--- config.mk ---
export PLATFORM = ihp-sg13g2
export DESIGN_NAME = mem_port_arbiter
export DESIGN_NICKNAME = d
export VERILOG_FILES = /design/src/rtl/mem_port_arbiter.sv
export SDC_FILE = /design/constraint.sdc
export NUM_CORES = 1
export LEC_CHECK = 0
export BUFFER_PORTS_ARGS = -buffer_cell sg13g2_buf_2
export CAP_MARGIN = 20
export CORE_UTILIZATION = 45
export CTS_BUF_LIST = sg13g2_buf_4 sg13g2_buf_8
export CTS_CLUSTER_DIAMETER = 40
export DETAILED_ROUTE_END_ITERATION = 12
export GPL_ROUTABILITY_DRIVEN = 0
export PLACE_DENSITY = 0.79
export SLEW_MARGIN = 20
export SYNTH_ARGS = -nofsm -noshare
export SYNTH_HDL_FRONTEND = slang
export SYNTH_SLANG_ARGS = --single-unit
--- constraint.sdc ---
create_clock -name clk -period 1.1 [get_ports clk]
set_clock_uncertainty 0.15 [all_clocks]
set_input_delay 0.165 -clock clk [delete_from_list [all_inputs] [get_ports clk]]
set_output_delay 0.165 -clock clk [all_outputs]
set_load 0.05 [all_outputs]
--- src/rtl/mem_port_arbiter.sv ---
// mem_port_arbiter: shares the unified memory data port between
// port 0 (CPU) and port 1 (loader/debug), one transaction at a time.
module mem_port_arbiter #(
    parameter int ADDR_BITS      = 16,
    parameter int DATA_BITS      = 16,
    parameter int MEM_LATENCY    = 1,
    parameter int FIXED_PRIORITY = 0
) (
    input  logic                 clk,
    input  logic                 rst,
    input  logic                 req0_valid,
    input  logic                 req0_write,
    input  logic [ADDR_BITS-1:0] req0_addr,
    input  logic [DATA_BITS-1:0] req0_wdata,
    output logic                 req0_ready,
    output logic                 req0_rvalid,
    output logic [DATA_BITS-1:0] req0_rdata,
    input  logic                 req1_valid,
    input  logic                 req1_write,
    input  logic [ADDR_BITS-1:0] req1_addr,
    input  logic [DATA_BITS-1:0] req1_wdata,
    output logic                 req1_ready,
    output logic                 req1_rvalid,
    output logic [DATA_BITS-1:0] req1_rdata,
    output logic [ADDR_BITS-1:0] mem_addr,
    output logic [DATA_BITS-1:0] mem_wdata,
    output logic                 mem_save,
    input  logic [DATA_BITS-1:0] mem_rdata,
    output logic                 busy
);
    typedef enum logic [1:0] {
        S_IDLE,
        S_ISSUE,
        S_WAIT
    } state_t;

    localparam logic [1:0] LAT = 2'(MEM_LATENCY);

    state_t               state_q, state_d;
    logic                 last_grant_q, last_grant_d;
    logic                 owner_q, owner_d;
    logic                 write_q, write_d;
    logic [ADDR_BITS-1:0] addr_q, addr_d;
    logic [DATA_BITS-1:0] wdata_q, wdata_d;
    logic [1:0]           cnt_q, cnt_d;
    logic [DATA_BITS-1:0] rdata0_q, rdata0_d;
    logic [DATA_BITS-1:0] rdata1_q, rdata1_d;
    logic                 rvalid0_q, rvalid0_d;
    logic                 rvalid1_q, rvalid1_d;
    logic                 win0, win1;
    logic                 acc0, acc1;

    // winner: lone requester, else port 0 under fixed priority,
    // else the port that was not granted last
    always_comb begin
        win0 = 1'b0;
        win1 = 1'b0;
        if (req0_valid && req1_valid) begin
            if (FIXED_PRIORITY != 0 || last_grant_q) begin
                win0 = 1'b1;
            end else begin
                win1 = 1'b1;
            end
        end else begin
            win0 = req0_valid;
            win1 = req1_valid;
        end
    end

    assign req0_ready  = rst && (state_q == S_IDLE) && win0;
    assign req1_ready  = rst && (state_q == S_IDLE) && win1;
    assign acc0        = req0_ready && req0_valid;
    assign acc1        = req1_ready && req1_valid;
    assign mem_addr    = addr_q;
    assign mem_wdata   = wdata_q;
    assign busy        = (state_q != S_IDLE);
    assign req0_rvalid = rvalid0_q;
    assign req1_rvalid = rvalid1_q;
    assign req0_rdata  = rdata0_q;
    assign req1_rdata  = rdata1_q;

    // transaction FSM: latch on accept, issue, wait, return data
    always_comb begin
        state_d      = state_q;
        last_grant_d = last_grant_q;
        owner_d      = owner_q;
        write_d      = write_q;
        addr_d       = addr_q;
        wdata_d      = wdata_q;
        cnt_d        = cnt_q;
        rdata0_d     = rdata0_q;
        rdata1_d     = rdata1_q;
        rvalid0_d    = 1'b0;
        rvalid1_d    = 1'b0;
        mem_save     = 1'b0;
        unique case (state_q)
            S_IDLE: begin
                unique case (1'b1)
                    acc0: begin
                        owner_d      = 1'b0;
                        last_grant_d = 1'b0;
                        write_d      = req0_write;
                        addr_d       = req0_addr;
                        wdata_d      = req0_wdata;
                        state_d      = S_ISSUE;
                    end
                    acc1: begin
                        owner_d      = 1'b1;
                        last_grant_d = 1'b1;
                        write_d      = req1_write;
                        addr_d       = req1_addr;
                        wdata_d      = req1_wdata;
                        state_d      = S_ISSUE;
                    end
                    default: ;
                endcase
            end
            S_ISSUE: begin
                mem_save = write_q;
                if (write_q) begin
                    state_d = S_IDLE;
                end else begin
                    state_d = S_WAIT;
                    cnt_d   = LAT;
                end
            end
            S_WAIT: begin
                if (cnt_q == 2'd1) begin
                    state_d = S_IDLE;
                    if (owner_q) begin
                        rdata1_d  = mem_rdata;
                        rvalid1_d = 1'b1;
                    end else begin
                        rdata0_d  = mem_rdata;
                        rvalid0_d = 1'b1;
                    end
                end else begin
                    cnt_d = cnt_q - 2'd1;
                end
            end
            default: state_d = S_IDLE;
        endcase
    end

    // state registers; reset abandons any transaction in flight
    always_ff @(posedge clk) begin
        if (!rst) begin
            state_q      <= S_IDLE;
            last_grant_q <= 1'b1;
            owner_q      <= 1'b0;
            write_q      <= 1'b0;
            addr_q       <= '0;
            wdata_q      <= '0;
            cnt_q        <= 2'd0;
            rdata0_q     <= '0;
            rdata1_q     <= '0;
            rvalid0_q    <= 1'b0;
            rvalid1_q    <= 1'b0;
        end else begin
            state_q      <= state_d;
            last_grant_q <= last_grant_d;
            owner_q      <= owner_d;
            write_q      <= write_d;
            addr_q       <= addr_d;
            wdata_q      <= wdata_d;
            cnt_q        <= cnt_d;
            rdata0_q     <= rdata0_d;
            rdata1_q     <= rdata1_d;
            rvalid0_q    <= rvalid0_d;
            rvalid1_q    <= rvalid1_d;
        end
    end
endmodule
After elaboration in Yosys (flattened, before gate mapping)
Cells that the tools add are included.

Flip-flop bits (word level): 73. Bits of input ports: 86. Output and inout bits: 70. Logic and storage cells: 55.

Add/subtract/negate cells: 1. Equality and inequality tests: 7. Multiplexer cells: 18. Bitwise operators: 1. Reductions and logical operators: 17.

Operators with widths (number): 16-bit one-hot mux with 2 select lines (2); 3-bit AND reduction (4); 2-bit 2-to-1 mux (5); 2-bit inequality test (second input constant) (4); 1-bit 2-to-1 mux (7); 1-bit logical AND (6); 2-bit one-hot mux with 3 select lines (1); 2-bit nonzero test (3); 2-bit by 1-bit == test with 1-bit output (second input constant) (2); 1-bit one-hot mux with 2 select lines (2); 2-bit one-hot mux with 2 select lines (1); 2-bit AND reduction (2); 2-bit == test (second input constant) (1); 2-bit logical NOT (1); 2-bit OR reduction (1); 2-bit by 1-bit subtractor with 2-bit output (second input constant) (1); 1-bit NOT (1).

Longest topological paths before layout
Gate-level depths: netlist (run 1).

Depth in word-level cells: 7. Gate-level depth with buffers: 7. Depth with buffers taken out: 5.

Least setup slack after synthesis (run 1)
Ideal clock, no wire load.

Path type: register to register. From: register state_q[0]. To: register owner_q. Library setup time: 0.150 ns. Arrival time: 1.232 ns. Data required time: 0.800 ns. Setup slack: -0.431 ns. Stages on the path, launching flop included: 5. Path buffers: 0. Period minus slack after synthesis: 1.531 ns. Path through: dfrbpq_1 nor2_2 inv_1 nor3_1 o21ai_1.

Longest elaborated chain between the ends: 6. Elaborated cells on any way between the ends: 9. Classes of those cells: mux (1); reduce/logical (8).

Ends and longest elaborated chain: from (decl) (RTL line 39) `state_t state_q, state_d;`; from (signal assigned) (RTL line 160) `state_q <= state_d;`; 2-bit logical NOT * (RTL line 70) `assign req0_ready = rst && (state_q == S_IDLE) && win0;`; 1-bit logical AND * (2 in series) (RTL line 70); via req0_ready (RTL line 15) `output logic req0_ready,`; 1-bit logical AND * (RTL line 72) `assign acc0 = req0_ready && req0_valid;`; 2-bit nonzero test (no source line); 2-bit AND reduction (no source line); to (signal assigned) (RTL line 162) `owner_q <= owner_d;`; to (decl) (RTL line 41) `logic owner_q, owner_d;`.

The timed path passes the listed nets; every way through them passes the cells marked *. A chain may end at the register's enable or synchronous reset.

Worst setup path after layout (run 1)
From: register state_q[0]. To: output req1_ready.

Longest elaborated chain between the ends: 3.

Ends and longest elaborated chain: 2-bit logical NOT (RTL line 71) `assign req1_ready = rst && (state_q == S_IDLE) && win1;`; 1-bit logical AND (2 in series) (RTL line 71); to (decl) (RTL line 22) `output logic req1_ready,`.

Every way passes these cells.

==> summary.md, run 1 <==
| Metric | Value |
|---|---|
| MaxCap Viol Count | 0 |
| Crit path DAT | 1100 ps |
| CP endpoint kind | primary output |
| Worst Setup SP | state_q[0] |
| Min-Delay Path Class | in -> reg |
| Clock latency on the worst-skew pair | 340 ps |
| Pre-CTS setup slack | -91.2 ps |
| Unrepaired setup endpoints after global routing | yes |
| Grt Metal2 use | 35.6% |
| CTS tree | done |
| CP startpoint kind | flop |
| # IOs | between 150 and 200 |
| CP top delay family | buffers and inverters |
| Post-Synthesis Cells | 371 |
| Minimum clock period | approximately 1400 ps |
| Final Setup Violations | 74 |
| First-pass detailed-route iteration total | 5 |
| Final cell count without fillers | 772 |
| LEAKAGE | 257 nW |
| DRT Wirelength | 25800 um |
| Seq/Total Area, Yosys | a little under three fifths |
| GR Util Metal3 | 18.2% |
| Relative slew slack | 92.2% |
| Most frequent CP cell | buf_16 |
| Max-fanout violation count | 1 |
| Max Freq | 708 MHz |
| Iter 0 DRT Violations | 542 |
| Critical path class | reg -> out |
| Overall Power | about 7.4 mW |
| Layout net count | 845 |
| Detailed placement HPWL | 12500 um |
| Drt wl/cell | approximately 33 um |
| Actual slew at the worst max-slew pin | just under 200 ps |
| Fin. Hold Viols | 0 |
| Area growth syn-to-layout | 86.0% |
| Share of layout cells above drive strength 1 | 37.8% |
| Worst vdd rail ir drop | 7.76 mV |
| Worst-path clk slew | 30 ps |
| Failing checks | max-fanout violations, negative setup slack |
| Tap cells | 0 |
| Die area | around 0.023 mm2 |
| Fillcell total | 355 |
| Fin. max-slew vios | 0 |
| Grt ovf | 0 |
| Initial core utilization | 46.8% |
| ANT cells | 0 |
| Slowest stage cell, crit path | dfrbpq_2 |
| Critical path buffers and inverters | 4 |
| Largest net degree at the start of global routing | 17 |
| Post-Syn Area | 0.00622 mm2 |
| Critical Path, Cell by Cell | nor2_2, nand4_1, buf_4, inv_8, buf_16, buf_16 |
| CTS Root Cell | buf_4 |
| Hold WS | 53.5 ps |
| Metal4 Use GR | 2.65% |
| Vias in the first global route | 4441 |
| CP max stage delay | around 190 ps |
| Final ANT Viol Nets | 0 |
| Die height | about 150 um |
| Status | finished, violations left |
| Via Count | ~4600 |
| Clock Tree Buf Depth | 2 |
| Worst Path Required | 780 ps |
| Synth warnings | 1 |
| Clk sink count | 73 |
| Htree depth | 4 |
| Mapped Avg Cell Area | 16.8 um2 |
| Core ar. | 0.0133 mm2 |
| Number of synthesized register bits | 73 |
| Distinct cells, synth | 23 |
| Tot GR Track Use | 13.5% |
| Global-route wire length before repair | roughly 34000 um |
| Total CTS buffers | 17 |
| Critical Path Fanout Max | 3 |
| Fin worst setup slack | -313 ps |
| FF-to-FF Start | state_q[0] |
| GR peak layer | Metal2 |
| Initial antenna violation count | 0 |
| Vias per cell | between 6 and 7 |
| Setup TNS Final | -14090 ps |
| Hold Path Origin | rst |
| Std-Cell Rows | 30 |
| Dpl cells | 636 |
| DRC | 0 |
| PortBufs | ~160 |
| Pwr Density | 636 mW/mm2 |
| Final worst path period share | 128% |
| Die X | approximately 150 um |
==> Yosys cell counts <==
library cell / n / area (um2)
a21oi_1: 97 / 880
a21oi_2: 2 / 29.0
a221oi_1: 1 / 14.5
and2_1: 3 / 27.2
buf_1: 15 / 109
buf_2: 7 / 63.5
buf_8: 6 / 142
dfrbpq_1: 73 / 3580
inv_1: 7 / 38.1
inv_2: 1 / 7.26
inv_4: 1 / 10.9
nand2_1: 70 / 508
nand2b_1: 33 / 299
nand3_1: 1 / 9.07
nand3b_1: 1 / 12.7
nand4_1: 1 / 10.9
nor2_1: 4 / 29.0
nor2_2: 1 / 10.9
nor3_1: 1 / 9.07
nor3_2: 2 / 32.7
o21ai_1: 42 / 381
or2_1: 1 / 9.07
tiehi: 1 / 7.26
==> tightest hold or removal path, cell delays in order <==
cell     delay [ps]
buf_2            90
inv_1            80
buf_4           130
a21oi_1          40
==> per-layer routing <==
| metal | wire length [um] | vias up |
|---|---|---|
| Metal1 | - | 2034 |
| Metal2 | 12600 | 2199 |
| Metal3 | 9720 | 391 |
| Metal4 | 3450 | 11 |
| Metal5 | 39 | - |
==> report_power, final <==
group / internal (mW) / total (mW) / switching, mW
logic: 0.708 / 1.52 / 0.815
registers: 3.78 / 3.87 / 0.0856
clock network: 1.14 / 1.96 / 0.821
total: 5.63 / 7.35 / 1.72
==> cells in the final DEF, fill, tap and decap left out <==
master / synthesis / routed
tiehi: 1 / 73
nor2_2: 1 / 3
dlygate4sd3_1: 0 / 83
nand4_1: 1 / 1
nand3_1: 1 / 1
inv_8: 0 / 1
or2_1: 1 / 1
a21oi_2: 2 / 45
a221oi_1: 1 / 1
nand2_2: 0 / 11
nand3b_1: 1 / 1
dfrbpq_1: 73 / 70
inv_1: 7 / 21
inv_16: 0 / 1
dfrbpq_2: 0 / 3
buf_8: 6 / 41
nor3_2: 2 / 3
buf_2: 7 / 162
buf_1: 15 / 36
nand2b_1: 33 / 32
and2_1: 3 / 3
buf_16: 0 / 12
a21oi_1: 97 / 54
nor2_1: 4 / 2
nand2b_2: 0 / 1
inv_4: 1 / 1
buf_4: 0 / 8
nand2_1: 70 / 59
o21ai_1: 42 / 42
==> flip-flops by register name (all words and copies together), names as in the netlist <==
register	flops
state_q	2
req1_rvalid	1
mem_addr	16
req0_rdata	16
req0_rvalid	1
last_grant_q	1
write_q	1
req1_rdata	16
mem_wdata	16
cnt_q	2
owner_q	1
==> path summary, 6_finish.rpt <==
path                         end  slack, ps  cells after the start
setup / recovery      req1_ready       -310                      6
setup reg to reg    mem_wdata[6]       -280                      9
hold reg to reg   req1_rdata[13]        150                      2
hold / removal     req1_rdata[9]         50                      4
==> area by class of cell <==
type                            count  area, um2  share of cell area, %
Clock buffer                       17        392                   3.39
Clock inverter                     15       81.6                  0.706
Inverter                            9       96.2                  0.832
Multi-Input combinational cell    260       2560                   22.1
Sequential cell                    73       3580                   31.0
Tie cell                           73        530                   4.58
Timing Repair Buffer              325       4320                   37.4
==> stage by stage <==
stage | instance area [um2] | utilization, %
after floorplan | 6780 | -
after global placement | 8570 | 64.5
after detailed placement | 8570 | 64.5
after CTS | 11200 | 84.5
after global routing | 11600 | 87.0
final | 11600 | 87.0
==> logic make-up after synthesis <==
logic type	synth area share, %
AO/OA/AOI/OAI	21.0
flip-flops	57.5
other	0.117
buffers and inverters	5.95
AND/OR/NAND/NOR	15.4
==> what timing repair did <==
action | in CTS | in global routing
resized for setup | 87 | 46
pin swaps | 20 | 7
setup endpoints to repair | 66 | 75
setup buffers | 13 | 8
hold buffers | 83 | 0
hold endpoints to repair | 66 | 0
Power figures use the tool's default switching activity.
==> run 2: changes to the inputs <==
--- a/config.mk
+++ b/config.mk
@@ -7,12 +7,12 @@
 export LEC_CHECK = 0
 export BUFFER_PORTS_ARGS = -buffer_cell sg13g2_buf_2
 export CAP_MARGIN = 20
-export CORE_UTILIZATION = 45
+export CORE_UTILIZATION = 50
 export CTS_BUF_LIST = sg13g2_buf_4 sg13g2_buf_8
-export CTS_CLUSTER_DIAMETER = 40
+export CTS_CLUSTER_DIAMETER = 60
 export DETAILED_ROUTE_END_ITERATION = 12
 export GPL_ROUTABILITY_DRIVEN = 0
-export PLACE_DENSITY = 0.79
+export PLACE_DENSITY = 0.83
 export SLEW_MARGIN = 20
 export SYNTH_ARGS = -nofsm -noshare
 export SYNTH_HDL_FRONTEND = slang
==> constraint.sdc (replaced) <==
create_clock -name clk -period 1.3 [get_ports clk]
set_clock_uncertainty 0.15 [all_clocks]
set_input_delay 0.195 -clock clk [delete_from_list [all_inputs] [get_ports clk]]
set_output_delay 0.195 -clock clk [all_outputs]
set_load 0.05 [all_outputs]
==> summary.md, run 2 (synthesized netlist as in run 1, its figures left out) <==
| Metric | Value |
|---|---|
| PortBufs | 155 |
| Share of layout cells above drive strength 1 | 34.7% |
| Drt wl/cell | 32.5 um |
| Final Setup Violations | 64 |
| Total CTS buffers | 17 |
| Dpl cells | 622 |
| Crit path DAT | 1450 ps |
| LEAKAGE | approximately 210 nW |
| Via Count | 4621 |
| Finished Core Util | 89.0% |
| Global-route wire length before repair | 32100 um |
| Critical path class | reg -> reg |
| Largest net degree at the start of global routing | 17 |
| Iter 0 DRT Violations | 545 |
| Max Freq | 709 MHz |
| Worst vdd rail ir drop | around 16 mV |
| Commonest non-fill, non-tap cell in the layout | buf_2 |
| Worst Setup SP | state_q[0] |
| Fin worst setup slack | -111 ps |
| Failing checks | max-fanout violations, negative setup slack |
| Final cell count without fillers | 755 |
| Die height | 147 um |
| Clk sink count | between 70 and 80 |
| Die X | 147 um |
| DRT Wirelength | 24500 um |
| Worst Path Required | roughly 1300 ps |
| Vias per cell | 6.12 |
| Min-Delay Path Class | in -> reg |
| Grt ovf | 0 |
| Fin. max-slew vios | 0 |
| Relative slew slack | between 90% and 100% |
| Worst-path clk slew | 40 ps |
| Initial core utilization | 51.1% |
| R2R depth | 8 |
| Hold WS | 82.7 ps |
| Reg2Reg Setup Slack | -110 ps |
| Final ANT Viol Nets | 0 |
| First-pass detailed-route iteration total | 5 |
| MaxCap Viol Count | 0 |
| CP startpoint kind | flop |
| CTS tree | done |
| Most frequent cells in the layout | buf_2, dlygate4sd3_1, tiehi |
| CP endpoint | mem_wdata[4] |
| DRC | 0 |
| Htree depth | 4 |
| Status | finished, violations left |
| CP endpoint kind | flop |
| Tap cells | 0 |
| Number of cells on the worst hold path | 4 |
| Fin. Hold Viols | 0 |
| Layout net count | about 840 |
| Metal3 wire len | 9450 um |
| Critical Path Fanout Max | 8 |
| Actual slew at the worst max-slew pin | 230 ps |
| Vias in the first global route | between 4000 and 5000 |
| Max-fanout violation count | 1 |
| # IOs | 156 |
| Pwr Density | 551 mW/mm2 |
| ANT cells | 0 |
| Initial antenna violation count | 0 |
| FF-to-FF Start | state_q[0] |
| Metal4 wire len | roughly 3600 um |
| Core ar. | 0.0122 mm2 |
| Wire length on Metal2 | 11400 um |
| Setup TNS Final | -3140 ps |
| Clock Tree Buf Depth | 2 |
| Detailed placement HPWL | 12400 um |
| Minimum clock period | 1410 ps |
| Tot GR Track Use | 13.6% |
| Reg-to-reg endpoint | mem_wdata[4] |
| Clock latency on the worst-skew pair | about 340 ps |
| Die area | 0.0215 mm2 |
| Std-Cell Rows | 29 |
| Unrepaired setup endpoints after global routing | yes |
| Area growth syn-to-layout | 74.0% |
| CTS Root Cell | buf_4 |
| Final worst path period share | 109% |
## run 2: changes by cell type in the layout (fill, tap and decap cells not counted), sizes merged
cell	change
buf	-8
inv	-8
dlygate4sd3	-1
## run 2: worst max-delay path: stages (launching register included)
cell	delay [ps]
dfrbpq_2	190
nor2_2	80
nand4_1	130
buf_2	120
inv_4	40
buf_1	150
buf_4	170
a21oi_1	100
a21oi_1	140
## run 2: worst min path at each step
| stage | startpoint | end | slack [ps] |
|---|---|---|---|
| 2_1_floorplan | cnt_q[0] | cnt_q[0] | 130 |
| 3_3_place_gp | req1_rdata[0] | req1_rdata[0] | 140 |
| 3_5_place_dp | req1_rdata[0] | req1_rdata[0] | 140 |
| 4_1_cts | rst | cnt_q[0] | 20 |
| 5_1_grt | rst | state_q[1] | 60 |
| 6_report | rst | cnt_q[0] | 80 |
## run 2: what timing repair did
| action | CTS | global route |
|---|---|---|
| setup endpoints to repair | 10 | 63 |
| gates resized for setup | 20 | 74 |
| hold endpoints to repair | 65 | 0 |
| hold buffers | 82 | 0 |
| pin swaps | 3 | 10 |
| setup buffers | 16 | 18 |
## run 2: report_power, final
group	switching (mW)	internal (mW)	total, mW
Combinational	0.639	0.453	1.09
Sequential	0.0693	3.20	3.27
Clock	0.656	0.943	1.60
Total	1.36	4.60	5.96
## run 2: area by class of cell
cell class / count / area (um2)
sequential: 73 / 3580
timing repair buffer: 316 / 3750
tie: 73 / 530
inverter: 9 / 58.1
clock inverter: 7 / 38.1
fill: 329 / 1340
clock buffer: 17 / 392
multi-input combinational: 260 / 2470
## run 2: routing by layer
layer	global-route usage (%)	share of wire, %	vias up
Metal1	-	-	2006
Metal2	35.5	46	2172
Metal4	2.69	15	6
Metal5	0	0.17	-
Metal3	18.6	39	437
## run 2: stage by stage
stage / instance area (um2) / setup WS [ps] / power, mW
6_report: 10800 / -111 / 5.96
5_1_grt: 10800 / -156 / 6.12
4_1_cts: 10300 / -48.4 / 5.74
3_5_place_dp: 8330 / -15.9 / 4.00
3_3_place_gp: 8330 / 33.5 / 3.97
2_1_floorplan: 6750 / 49.6 / 3.70
==> run 3: changes to the inputs <==
--- a/config.mk
+++ b/config.mk
@@ -5,14 +5,14 @@
 export SDC_FILE = /design/constraint.sdc
 export NUM_CORES = 1
 export LEC_CHECK = 0
+export ABC_AREA = 1
 export BUFFER_PORTS_ARGS = -buffer_cell sg13g2_buf_2
 export CAP_MARGIN = 20
 export CORE_UTILIZATION = 50
 export CTS_BUF_LIST = sg13g2_buf_4 sg13g2_buf_8
 export CTS_CLUSTER_DIAMETER = 60
 export DETAILED_ROUTE_END_ITERATION = 12
-export GPL_ROUTABILITY_DRIVEN = 0
-export PLACE_DENSITY = 0.83
+export PLACE_DENSITY = 0.79
 export SLEW_MARGIN = 20
 export SYNTH_ARGS = -nofsm -noshare
 export SYNTH_HDL_FRONTEND = slang
==> summary.md, run 3 <==
| Metric | Value |
|---|---|
| Die height | 159 um |
| Clock latency on the worst-skew pair | 340 ps |
| DRT Wirelength | 19800 um |
| Relative slew slack | 91.3% |
| Critical path class | reg -> out |
| # IOs | between 150 and 200 |
| Combinational share of power | 21.3% |
| Worst-path clk slew | 30 ps |
| Yosys top cell area share | 46.4% |
| Overall Power | 6.21 mW |
| Metal4 wire len | around 950 um |
| Critical Path Fanout Max | 3 |
| Max Freq | around 770 MHz |
| Minimum clock period | 1300 ps |
| Critical Path, Cell by Cell | nor3_2, nand2_2, buf_8, inv_8, buf_16 |
| Final ANT Viol Nets | 0 |
| Placer Congestion | 0.575 |
| Drt wl/cell | 21.5 um |
| Pwr Density | roughly 530 mW/mm2 |
| Layout net count | roughly 1000 |
| Count leader, synth | nand2_1 |
| NetSw | between 1 and 1.5 mW |
| Std-Cell Rows | 32 |
| CP max stage delay | 190 ps |
| Initial core utilization | 51.5% |
| Slowest stage cell, crit path | dfrbpq_2 |
| Share of layout cells above drive strength 1 | around 30% |
| Detailed placement HPWL | about 13000 um |
| Area growth syn-to-layout | 52.1% |
| Synth warnings | 1 |
| Worst Path Required | 950 ps |
| Main synth FF type | dfrbpq_1 |
| Clock Tree Buf Depth | 2 |
| Status | finished, violations left |
| ANT cells | 0 |
| Power Internal | 4.79 mW |
| CTS tree | done |
| Core ar. | 0.0150 mm2 |
| CP top delay family | simple AND/OR/NAND/NOR gates |
| Post-Syn Area | 0.00771 mm2 |
| Tot GR Track Use | 10.5% |
| CP startpoint kind | flop |
| Crit path DAT | between 900 and 1000 ps |
| Min-Delay Path Class | in -> reg |
| Clk sink count | 73 |
| Metal3 wire len | 8150 um |
| Share of power burned in registers | 53.6% |
| PortBufs | between 150 and 200 |
| Unrepaired setup endpoints after global routing | yes |
| Vias in the first global route | 4602 |
| Commonest non-fill, non-tap cell in the layout | nand2_1 |
| Global-route wire length before repair | 30800 um |
| CTS Root Cell | buf_4 |
| Number of synthesized register bits | 73 |
| Via Count | 4501 |
| Post-Synthesis Cells | between 500 and 600 |
| Seq/Total Area, Yosys | 46.4% |
| Iter 0 DRT Violations | 251 |
| Final cell count without fillers | 921 |
| Critical path buffers and inverters | 3 |
| Wire length on Metal2 | 10700 um |
| Finished Core Util | roughly four fifths |
| Dpl cells | 801 |
| Total CTS buffers | 17 |
| Largest net degree at the start of global routing | 17 |
| Die area | between 0.02 and 0.03 mm2 |
| Htree depth | 4 |
| First-pass detailed-route iteration total | 4 |
| Yosys top cell by area | dfrbpq_1 |
| Synth top area cells | dfrbpq_1, nand2_1, nor2_1 |
| Top cells by count, synth | nand2_1, nor2_1, dfrbpq_1 |
| Max-fanout violation count | 1 |
| Clk pwr share | 25.1% |
| MaxCap Viol Count | 0 |
| LEAKAGE | 316 nW |
| Initial antenna violation count | 0 |
| Most frequent cells in the layout | nand2_1, buf_2, nor2_1 |
| Distinct cells, synth | 22 |
| Worst vdd rail ir drop | 7.69 mV |
| Tap cells | 0 |
| Vias per cell | between 4 and 5 |
| Grt ovf | 0 |
| Final Setup Violations | 0 |
| Fin. max-slew vios | 0 |
| Final worst path period share | 100% |
| CP endpoint kind | primary output |
| Switching Share | 22.8% |
| Actual slew at the worst max-slew pin | 219 ps |
| Fin. Hold Viols | 0 |
| Mapped Avg Cell Area | 13.9 um2 |
| Die X | around 160 um |
| DRC | 0 |
| Failing checks | max-fanout violations |
run 3: cell families (layout without fill, tap and decap cells):
family	count (synthesis)	in the layout	share of synthesized area, %
DFF	73	73	46.4
buffers and inverters	90	386	12.7
and+or+nand+nor	383	383	40.1
AOI/OAI and AO/OA	6	6	0.706
other	1	73	0.0941
run 3: timing repair:
action                     CTS  global route
pin swaps                    3             5
setup endpoints to repair    3            68
hold endpoints to repair    67             0
resized for setup           20            49
hold buffers                81             0
setup buffers                8             8
run 3: metal layers:
metal / part of all wire [%] / vias to the layer above / global-route usage [%]
Metal2: 54 / 2006 / 28.1
Metal5: 0.061 / - / 0
Metal1: - / 2363 / -
Metal3: 41 / 130 / 15.3
Metal4: 4.8 / 2 / 0.426
run 3: per-stage QoR:
step	setup TNS (ps)	hold WS, ps	area (um2)	setup WS [ps]
after floorplan	0	148	8240	132
after global placement	-4.82	146	9510	-2.70
after detailed placement	-313	151	9510	-31.5
after CTS	-32.2	9.96	11400	-30.1
after global routing	-2820	16.1	11700	-96.0
final	0	29.1	11700	0.0508
run 3: area by class of cell:
cell class	instances	area (um2)
Multi-Input combinational cell	389	3190
Sequential cell	73	3580
Inverter	57	348
Timing Repair Buffer	305	3650
Clock inverter	7	38.1
Fill cell	610	3250
Tie cell	73	530
Clock buffer	17	392
run 3: worst paths after layout:
| check | start | endpoint | slack (ps) | cells past startpoint |
|---|---|---|---|---|
| worst max-delay path | state_q[0] | req1_ready | 0.05 | 5 |
| worst max register to register | state_q[1] | req1_rdata[5] | 10 | 10 |
| worst min register to register | req0_rdata[0] | req0_rdata[0] | 160 | 2 |
| worst min-delay path | rst | req0_rdata[11] | 30 | 4 |
run 3: power groups by stage:
stage | sequential [mW] | combinational (mW) | clock [mW]
after floorplan | 3.57 | 0.548 | 0
after global placement | 3.35 | 1.01 | 0
after detailed placement | 3.35 | 1.04 | 0
after CTS | 3.32 | 1.22 | 1.59
after global routing | 3.33 | 1.43 | 1.67
final | 3.32 | 1.32 | 1.56
run 3: worst min-delay path, stage by stage:
cell	delay, ps
buf_2	70
buf_1	120
nand2_1	60
nor2_1	30
